<file path="config.mk">
export PLATFORM = ihp-sg13g2
export DESIGN_NAME = binary_search_controller
export DESIGN_NICKNAME = d
export VERILOG_FILES = /design/src/rtl/binary_search_controller.sv
export SDC_FILE = /design/constraint.sdc
export NUM_CORES = 1
export LEC_CHECK = 0
export ABC_AREA = 0
export BUFFER_PORTS_ARGS = -buffer_cell sg13g2_buf_4
export CELL_PAD_IN_SITES_DETAIL_PLACEMENT = 1
export CELL_PAD_IN_SITES_GLOBAL_PLACEMENT = 2
export CORE_AREA = 24 24 87 90
export DETAILED_ROUTE_END_ITERATION = 16
export DIE_AREA = 0 0 111 114
export GPL_ROUTABILITY_DRIVEN = 0
export PLACE_DENSITY_LB_ADDON = 0.1
export SLEW_MARGIN = 0
export SYNTH_ARGS = -nofsm -noshare
export SYNTH_HDL_FRONTEND = slang
export SYNTH_SLANG_ARGS = --single-unit
</file>
<file path="constraint.sdc">
create_clock -name clk -period 1.11 [get_ports clk]
set_clock_uncertainty 0.1 [all_clocks]
set_input_delay 0.0555 -clock clk [delete_from_list [all_inputs] [get_ports clk]]
set_output_delay 0.0555 -clock clk [all_outputs]
set_load 0.01 [all_outputs]
</file>
<file path="src/rtl/binary_search_controller.sv">
// binary_search_controller: sequencing FSM for the binary search datapath/ROM.
// Drives one datapath strobe at a time, waits out the ROM read latency before
// each fetch and reports completion through a busy/done level handshake.
// Optional build macro BSA_PROBE_COUNT_EN adds the probe_count output.
//
// state   | meaning
// --------+------------------------------------------------------------
// IDLE    | waiting for start, all strobes low
// LOAD    | init strobe: datapath loads A, left=0, right=max, addr=mid
// READ    | waiting ROM_LATENCY cycles for data_out to settle
// FETCH   | update_arr_data: capture data_out
// COMPARE | classify equal / greater_than, remember direction
// ADJUST  | update_left or update_right according to direction
// CHECK   | continue_search ? update_addr and re-read : give up
// HIT     | value_found strobe
// MISS    | value_not_found strobe
// DONE    | done high until start drops
module binary_search_controller #(
  parameter int ROM_LATENCY = 1,
  parameter int ADDR_WIDTH  = 5
) (
  input  logic clk,
  input  logic reset_n,
  input  logic start,
  input  logic equal,
  input  logic greater_than,
  input  logic continue_search,
  output logic init,
  output logic update_arr_data,
  output logic update_left,
  output logic update_right,
  output logic update_addr,
  output logic value_found,
  output logic value_not_found,
  output logic busy,
`ifdef BSA_PROBE_COUNT_EN
  output logic [$clog2(ADDR_WIDTH+2)-1:0] probe_count,
`endif
  output logic done
);

  typedef enum logic [3:0] {
    S_IDLE,
    S_LOAD,
    S_READ,
    S_FETCH,
    S_COMPARE,
    S_ADJUST,
    S_CHECK,
    S_HIT,
    S_MISS,
    S_DONE
  } state_t;

  localparam logic [3:0] WAIT_INIT = 4'(ROM_LATENCY - 1);

  state_t     state_q, state_d;
  logic [3:0] wait_cnt_q, wait_cnt_d;
  // Set means the last compare found A above the probe, so the left bound moves.
  logic       dir_left_q, dir_left_d;

  // State, wait counter and direction registers.
  always_ff @(posedge clk or negedge reset_n) begin
    if (!reset_n) begin
      state_q    <= S_IDLE;
      wait_cnt_q <= 4'd0;
      dir_left_q <= 1'b0;
    end else begin
      state_q    <= state_d;
      wait_cnt_q <= wait_cnt_d;
      dir_left_q <= dir_left_d;
    end
  end

  // Next-state and strobe decode; update_addr is Mealy on continue_search.
  always_comb begin
    state_d         = state_q;
    wait_cnt_d      = wait_cnt_q;
    dir_left_d      = dir_left_q;
    init            = 1'b0;
    update_arr_data = 1'b0;
    update_left     = 1'b0;
    update_right    = 1'b0;
    update_addr     = 1'b0;
    value_found     = 1'b0;
    value_not_found = 1'b0;
    busy            = (state_q != S_IDLE) && (state_q != S_DONE);
    done            = (state_q == S_DONE);

    case (state_q)
      S_IDLE: begin
        if (start) state_d = S_LOAD;
      end
      S_LOAD: begin
        init       = 1'b1;
        wait_cnt_d = WAIT_INIT;
        state_d    = S_READ;
      end
      S_READ: begin
        if (wait_cnt_q == 4'd0) state_d = S_FETCH;
        else                    wait_cnt_d = wait_cnt_q - 4'd1;
      end
      S_FETCH: begin
        update_arr_data = 1'b1;
        state_d         = S_COMPARE;
      end
      S_COMPARE: begin
        if (equal) begin
          state_d = S_HIT;
        end else begin
          dir_left_d = greater_than;
          state_d    = S_ADJUST;
        end
      end
      S_ADJUST: begin
        if (dir_left_q) update_left  = 1'b1;
        else            update_right = 1'b1;
        state_d = S_CHECK;
      end
      S_CHECK: begin
        if (continue_search) begin
          update_addr = 1'b1;
          wait_cnt_d  = WAIT_INIT;
          state_d     = S_READ;
        end else begin
          state_d = S_MISS;
        end
      end
      S_HIT: begin
        value_found = 1'b1;
        state_d     = S_DONE;
      end
      S_MISS: begin
        value_not_found = 1'b1;
        state_d         = S_DONE;
      end
      S_DONE: begin
        if (!start) state_d = S_IDLE;
      end
      default: state_d = S_IDLE;
    endcase
  end

`ifdef BSA_PROBE_COUNT_EN
  localparam int PCW = $clog2(ADDR_WIDTH + 2);

  logic [PCW-1:0] probe_count_q, probe_count_d;

  // Probe counter: cleared by LOAD, bumped per FETCH, held otherwise.
  always_comb begin
    probe_count_d = probe_count_q;
    if (state_q == S_LOAD)       probe_count_d = '0;
    else if (state_q == S_FETCH) probe_count_d = probe_count_q + PCW'(1);
  end

  // Probe counter register.
  always_ff @(posedge clk or negedge reset_n) begin
    if (!reset_n) probe_count_q <= '0;
    else          probe_count_q <= probe_count_d;
  end

  assign probe_count = probe_count_q;
`endif

endmodule

</file>
* Word level (Yosys, flattened, before mapping)
Cells that the tools add are included.
W data, S select, Z words.
** Storage, ports and cells
- Bits of input ports :: 6
- Flip-flop bits (word level) :: 9
** Cells by class
- Add/sub/neg operators :: 1
- Muxes and demuxes :: 19
- Bitwise logic cells :: 1
- Reduce and logical (&&, ||, !) cells :: 9
- Eq/ne operators :: 15
** Operator list (count)
- $pmux W4 S9 :: 1
- $mux W4 :: 6
- $eq A4 B3 Y1 const B :: 4
- $pmux W4 S3 :: 1
- $mux W1 :: 10
- $ne A2 B2 Y1 const B :: 5
- $eq A4 B2 Y1 const B :: 2
- $eq A4 B4 Y1 const B :: 2
- $logic_not A4 Y1 :: 2
- $reduce_and A3 Y1 :: 2
- $eq A4 B1 Y1 const B :: 1
- $ne A4 B4 Y1 const B :: 1
- $reduce_bool A4 Y1 :: 1
- $sub A4 B1 Y4 const B :: 1
- $reduce_bool A3 Y1 :: 1
- $mux W2 :: 1
- $reduce_and A2 Y1 :: 1
- $reduce_or A2 Y1 :: 1
- $logic_and A1 B1 Y1 :: 1
- $not A1 Y1 :: 1

* Logic depth before layout (Yosys ltp)
Gate-level depths: netlist (run 1).
- Depth after elaboration :: 3
- Depth in mapped cells :: 5
- Gate-level depth less buffers :: 4

* Least setup slack after synthesis (run 1)
Ideal clock, no wire load.
- Path type :: reg-to-reg
- Start point :: register state_q[2]
- End point :: register dir_left_q
- Setup slack :: 0.206 ns
- Path buffers :: 1
- Arrival :: 0.682 ns
- Cell stages (with the launch flop) :: 6
- Clock period less this slack :: 0.904 ns
- Required time :: 0.888 ns
- Cells stage by stage :: dfrbpq_1 > buf_8 > nand2b_2 > or2_1 > nor3_2 > mux2_1
** Between the ends
- Word-level cells in the longest chain between the ends :: 2
** RTL lines
- from (decl) :: RTL line 57 : state_t state_q, state_d;
- from (signal assigned) :: RTL line 69 : state_q <= state_d;
- $eq A4 B3 Y1 :: RTL line 90 : case (state_q)
- $reduce_and A2 Y1 (no source line)
- to (signal assigned) :: RTL line 71 : dir_left_q <= dir_left_d;
- to (decl) :: RTL line 60 : logic dir_left_q, dir_left_d;
Every way passes these cells.
A chain may end at the register's enable or synchronous reset.

* Final worst setup path (run 1)
- Start point :: register state_q[1]
- End point :: output port value_not_found
** Between the ends
- Word-level cells in the longest chain between the ends :: 2
** RTL lines
- $eq A4 B4 Y1 :: RTL line 90
- $mux W1 :: RTL line 90
- to (decl) :: RTL line 34 : output logic value_not_found,
Every way passes these cells.

==> impl_results.md, run 1 <==
* Max Freq at 974.2 MHz
* CTS tree: built
* DR vias at 505
* Period utilisation layout at 92.47%
* Cells after DPL at 86
* Syn nets at 74
* Metal2 Resource Use GR at 6.170%
* Worst Path Buf+Inv at 2
* Worst-Skew Late Latency at 0.16 ns
* Ys flop type: dfrbpq_1
* Metal4 Use GR at 0%
* Maxcap violations at 0
* Pleak at 153.7 nW
* Max incr delay on CP at 0.23 ns
* Final Core Density at 34.78%
* Number of global-route vias before repair at 574
* Worst EP required at 0.95 ns
* CP max-delay cell: dfrbpq_2
* GR Metal3 Demand/Resource at 4.263%
* Total gr overflow at 0
* Endpoints failing setup at 0
* Dpl ws at 0.1257 ns
* CP startpoint kind: flop
* Final slew viol count at 0
* Area Overhead vs Synth at 24.83%
* GR peak layer: Metal2
* Peak VDD IR at 6.994 mV
* CTS clk-pin slew, worst paths at 0.06 ns
* CTS root buf: buf_2
* Post-DP Area at 0.001236 sq mm
* Vias per inst at 5.489
* Num CTS Buffers at 3
* Multi-input gate area at 520.7 sq um
* Slew HR at 89.89%
* Fin Hold WS at 0.008490 ns
* CP max FO at 6
* Clock sinks at 9
* Residual DRC count at 0
* First-pass GRT wire length at 3492 um
* Avg Synthesized Cell Area at 15.58 sq um
* # Taps at 0
* Fin crit period at 1.026 ns
* Design area at 0.001323 sq mm
* Post-DP HPWL at 1822 um
* Antenna cells at 0
* Seq/Total Area, Yosys at 41.62%
* Largest net degree at the start of global routing at 9
* Post-route ant nets at 0
* Setup ws final at 0.08353 ns
* Most common cell after layout, fill and taps aside: buf_4
* Tot Pwr at 1.495 mW
* Drt initial violations at 8
* Yosys reg bits at 9
* RSZ-0062 raised after global routing: true
* Filler Cell Count at 284
* Pre-Repair DR Iteration Count at 4
* Ports at 15
* Yosys cell types at 23
* Starting Density at 27.86%
* Die area at 0.01265 sq mm
* Max-fanout violation count at 0
* Crit path kind: flop to primary output
* Register area at 444.5 sq um
* Setup TNS at 0 ns
* I/O Buffers at 14
* Commonest non-fill, non-tap cells in the layout: 14 x buf_4, 7 x nor2_1, 7 x dfrbpq_1
* Die Width at 111 um
* Critical-path cell list: buf_1, nor2_2, nand2_1, nor2_1, buf_4
* Synth Warn # at 1
* Outcome: complete, no violations
* Fin. Hold Viols at 0
* Initial antenna violation count at 0
* Total GRT Usage at 2.547%
* Layout cell share with drive strength beyond 1 at 30.43%
* Worst path top cell family by delay: simple AND/OR/NAND/NOR gates
* CTS max path bufs at 2
* Worst Path Arrival at 0.87 ns
* HP Class: input port to flop
* Post-synthesis instance total at 68
* Core area at 0.003803 sq mm
* Pwr dens at 1130 mW/mm^2
* Chip Height at 114 um
* H-tree levels at 1
* Post-CTS Setup Bufs at 0
* CP endpoint kind: primary output
* Wirelength per Cell at 24.22 um
* Num rows at 16
* Post-Syn Area at 0.001060 sq mm
* Fin nets at 99
* Worst-Margin Slew at 0.2534 ns
* Fin cells at 92
* Post-Route WL at 2228 um
-- tightest hold or removal path, stage by stage --
cell	delay (ns)
buf_4	0.06
o21ai_1	0.08
nand2_1	0.04
-- metal layers --
metal	up-vias	part of all wire (%)	wire length, um
Metal1	283	-	-
Metal4	0	0.49	11
Metal5	-	0	0
Metal3	4	45	1007
Metal2	218	54	1210
-- sequential cells by signal (all words and copies together), names as in the netlist --
name and flops:
dir_left_q 1, state_q 4, wait_cnt_q 4
-- path summary, 6_finish.rpt --
check	from	endpoint	slack [ns]	depth (start not counted)
max reg2reg	state_q[0]	wait_cnt_q[2]	0.12	4
max	state_q[1]	value_not_found	0.08	5
min reg2reg	wait_cnt_q[3]	wait_cnt_q[3]	0.18	2
min	equal	state_q[1]	0.008	3
max in group asynchronous	reset_n	wait_cnt_q[2]	0.28	3
min in group asynchronous	reset_n	wait_cnt_q[1]	0.33	2
-- Yosys cell counts (all sizes together), types with 2 or more instances --
cell    n  area (sq um)
nor2    9         65.32
nor2b   2         21.77
nand2b  6         59.88
o21ai   6         54.43
xnor2   2         29.03
inv     5         27.22
a21oi   2         18.14
dfrbpq  9         440.9
mux2    2         36.29
nor3    5         52.62
and2    2         18.14
a22oi   4         43.39
nor4    3         43.55
buf     4         85.28
nand2   4         29.03
-- cell families (layout without fill, tap and decap cells) --
family          Yosys count  after routing  share of synthesized area, %
compound gates           12             12                         10.95
xor+xnor                  2              2                         2.740
buf+inv                   9             33                         10.62
flops                     9              9                         41.62
mux                       2              2                         3.425
simple gates             34             34                         30.66
-- power by group --
group / internal (mW) / total, mW / switching [mW]
logic: 0.326 / 0.675 / 0.349
registers: 0.609 / 0.692 / 0.0834
clock network: 0.0564 / 0.128 / 0.0718
total: 0.991 / 1.49 / 0.504
-- layout make-up --
class,instances,share of cell area [%]
clock buffers,3,2.058
clock inverters,1,0.4115
inverters,5,2.058
multi-input cells,50,39.37
flip-flops and latches,9,33.61
repair buffers,24,22.50
-- timing repair --
item,4_1_cts,5_1_grt
setup endpoints to repair,2,6
gates cloned,0,0
hold endpoints to repair,2,0
resized for setup,1,6
hold buffers,2,0
Note: power is estimated with default switching activity, not from simulation.
==> inputs of run 2 (changes only) <==
HOLD_SLACK_MARGIN = 0.02   (was default)
==> run 2 against run 1 <==
  * Sequential power is essentially flat
  * Hold slack gained 0.066 ns
  * Flip-flop and latch count is the same
  * Clock power is essentially flat
  * Utilization grew 0.43 points
  * Critical endpoint unchanged
  * Largest cell class unchanged
==> impl_results.md, run 2 (same netlist as run 1, synthesis figures left out) <==
* Outcome: complete, no violations (unchanged)
* CP startpoint kind: flop (unchanged)
* CP endpoint kind: primary output (unchanged)
* HP Class: input port to flop (unchanged)
* CTS clk-pin slew, worst paths at 0.06 ns (about the same)
* RSZ-0062 raised after global routing: true (unchanged)
* Post-route ant nets at 0 (unchanged)
* Post-DP HPWL at 1822 um (unchanged)
* Pwr dens at 1118 mW/mm^2 (was 1130 mW/mm^2)
* Net switching power at 504.6 uW (was 503.9 uW)
* Core area at 0.003803 sq mm (unchanged)
* WL Metal3 at 1007 um (unchanged)
* Ports at 15 (unchanged)
* Crit path kind: flop to primary output (unchanged)
* Maxcap violations at 0 (unchanged)
* First-pass GRT wire length at 3506 um (was 3492 um)
* Num CTS Buffers at 3 (unchanged)
* Pleak at 152.9 nW (was 153.7 nW)
* Num rows at 16 (unchanged)
* Chip Height at 114 um (unchanged)
* Design area at 0.001339 sq mm (was 0.001323 sq mm)
* Vias per inst at 5.452 (was 5.489)
* Reg2reg path depth at 4 (unchanged)
* Antenna cells at 0 (unchanged)
* Starting Density at 27.86% (unchanged)
* Slew HR at 89.89% (unchanged)
* Max-fanout violation count at 0 (unchanged)
* Initial antenna violation count at 0 (unchanged)
* Drt initial violations at 9 (was 8)
* CTS tree: built (unchanged)
* Total GRT Usage at 2.555% (was 2.547%)
* Worst Path Arrival at 0.87 ns (about the same)
* Power Internal at 992.6 uW (was 990.7 uW)
* Comb pwr share at 45.2% (was 45.1%)
* Pre-Repair DR Iteration Count at 4 (unchanged)
* Tot Pwr at 1.497 mW (was 1.495 mW)
* Worst-Margin Slew at 0.2534 ns (unchanged)
* Register share of total power at 46.2% (was 46.3%)
* Wl on Metal2 at 1211 um (was 1210 um)
* Post-Route WL at 2230 um (was 2228 um)
* Commonest non-fill, non-tap cells in the layout: 14 x buf_4, 7 x nor2_1, 7 x dfrbpq_1 (unchanged)
* Max Freq at 974.2 MHz (unchanged)
* Wirelength per Cell at 23.98 um (was 24.22 um)
* # Taps at 0 (unchanged)
* Period utilisation layout at 92.47% (unchanged)
* I/O Buffers at 14 (unchanged)
* Worst-Skew Late Latency at 0.16 ns (about the same)
* Worst EP required at 0.95 ns (about the same)
* Fin. Hold Viols at 0 (unchanged)
* Endpoints failing setup at 0 (unchanged)
* CTS root buf: buf_2 (unchanged)
* Hold-critical path depth at 4 (was 3)
* Total gr overflow at 0 (unchanged)
* Metal4 routed WL at 11 um (unchanged)
* Residual DRC count at 0 (unchanged)
* Layout cell share with drive strength beyond 1 at 30.11% (was 30.43%)
* Peak VDD IR at 7.001 mV (was 6.994 mV)
* Die area at 0.01265 sq mm (unchanged)
* CP max FO at 6 (unchanged)
* H-tree levels at 1 (unchanged)
* Clk pwr share at 8.6% (about the same)
* Clock sinks at 9 (unchanged)
* DR vias at 507 (was 505)
* Most common cell after layout, fill and taps aside: buf_4 (unchanged)
* Fin crit period at 1.026 ns (unchanged)
* Post-DP Area at 0.001236 sq mm (unchanged)
* Number of global-route vias before repair at 578 (was 574)
* CTS max path bufs at 2 (unchanged)
* Final slew viol count at 0 (unchanged)
* Top flop regs: state_q: 4 flops, wait_cnt_q: 4 flops, dir_left_q: 1 flops (unchanged)
* Area Overhead vs Synth at 26.37% (was 24.83%)
* Largest net degree at the start of global routing at 9 (unchanged)
* Die Width at 111 um (unchanged)
* Fin nets at 100 (was 99)
* Switch share at 33.70% (was 33.71%)
* Setup TNS at 0 ns (unchanged)
==> run 2: final timing paths <==
check,from,slack (ns),to
setup / recovery,state_q[1],0.08,value_not_found
hold / removal,continue_search,0.07,state_q[3]
setup reg to reg,state_q[0],0.12,wait_cnt_q[2]
hold reg to reg,wait_cnt_q[3],0.18,wait_cnt_q[3]
max in group asynchronous,reset_n,0.28,wait_cnt_q[2]
min in group asynchronous,reset_n,0.33,wait_cnt_q[1]
==> run 2: layout make-up <==
cell class              count  area, sq um
inverters                   5        27.22
multi-input cells          50        520.7
repair buffers             25        313.9
clock inverters             1        5.443
clock buffers               3        27.22
flip-flops and latches      9        444.5
fillers                   284         2464
==> run 2: power groups by stage <==
stage / Sequential (mW) / Clock [mW] / Combinational (mW)
floorplan: 0.650 / 0 / 0.545
global placement: 0.696 / 0 / 0.667
detailed placement: 0.694 / 0 / 0.660
CTS: 0.688 / 0.134 / 0.674
global route: 0.708 / 0.149 / 0.758
finish: 0.692 / 0.128 / 0.677
==> run 2: worst max-delay path: stages (launching register included) <==
cell	delay [ns]
dfrbpq_2	0.23
buf_1	0.12
nor2_2	0.10
nand2_1	0.09
nor2_1	0.07
buf_4	0.10
==> run 2: stage by stage <==
| step | hold WS [ns] | utilization, % | worst slack (ns) | instances |
|---|---|---|---|---|
| 2_1_floorplan | 0.05251 | - | 0.2064 | 68 |
| 3_3_place_gp | 0.1293 | 32.49 | 0.1068 | 86 |
| 3_5_place_dp | 0.1299 | 32.49 | 0.1257 | 86 |
| 4_1_cts | 0.06794 | 34.73 | 0.01037 | 93 |
| 5_1_grt | 0.08407 | 35.21 | -0.006072 | 93 |
| 6_report | 0.07434 | 35.21 | 0.08353 | 93 |
==> run 2: timing repair <==
action | in CTS | in global routing
endpoints found under the setup margin | 2 | 6
hold endpoints to repair | 3 | 0
hold buffers | 3 | 0
gates resized for setup | 1 | 6
setup buffers | 0 | 0
==> run 2: metal layers <==
layer,vias up,GRT usage (%),share of wire [%]
Metal3,4,4.291,45
Metal5,-,0,0
Metal2,218,6.170,54
Metal4,0,0,0.49
Metal1,285,-,-
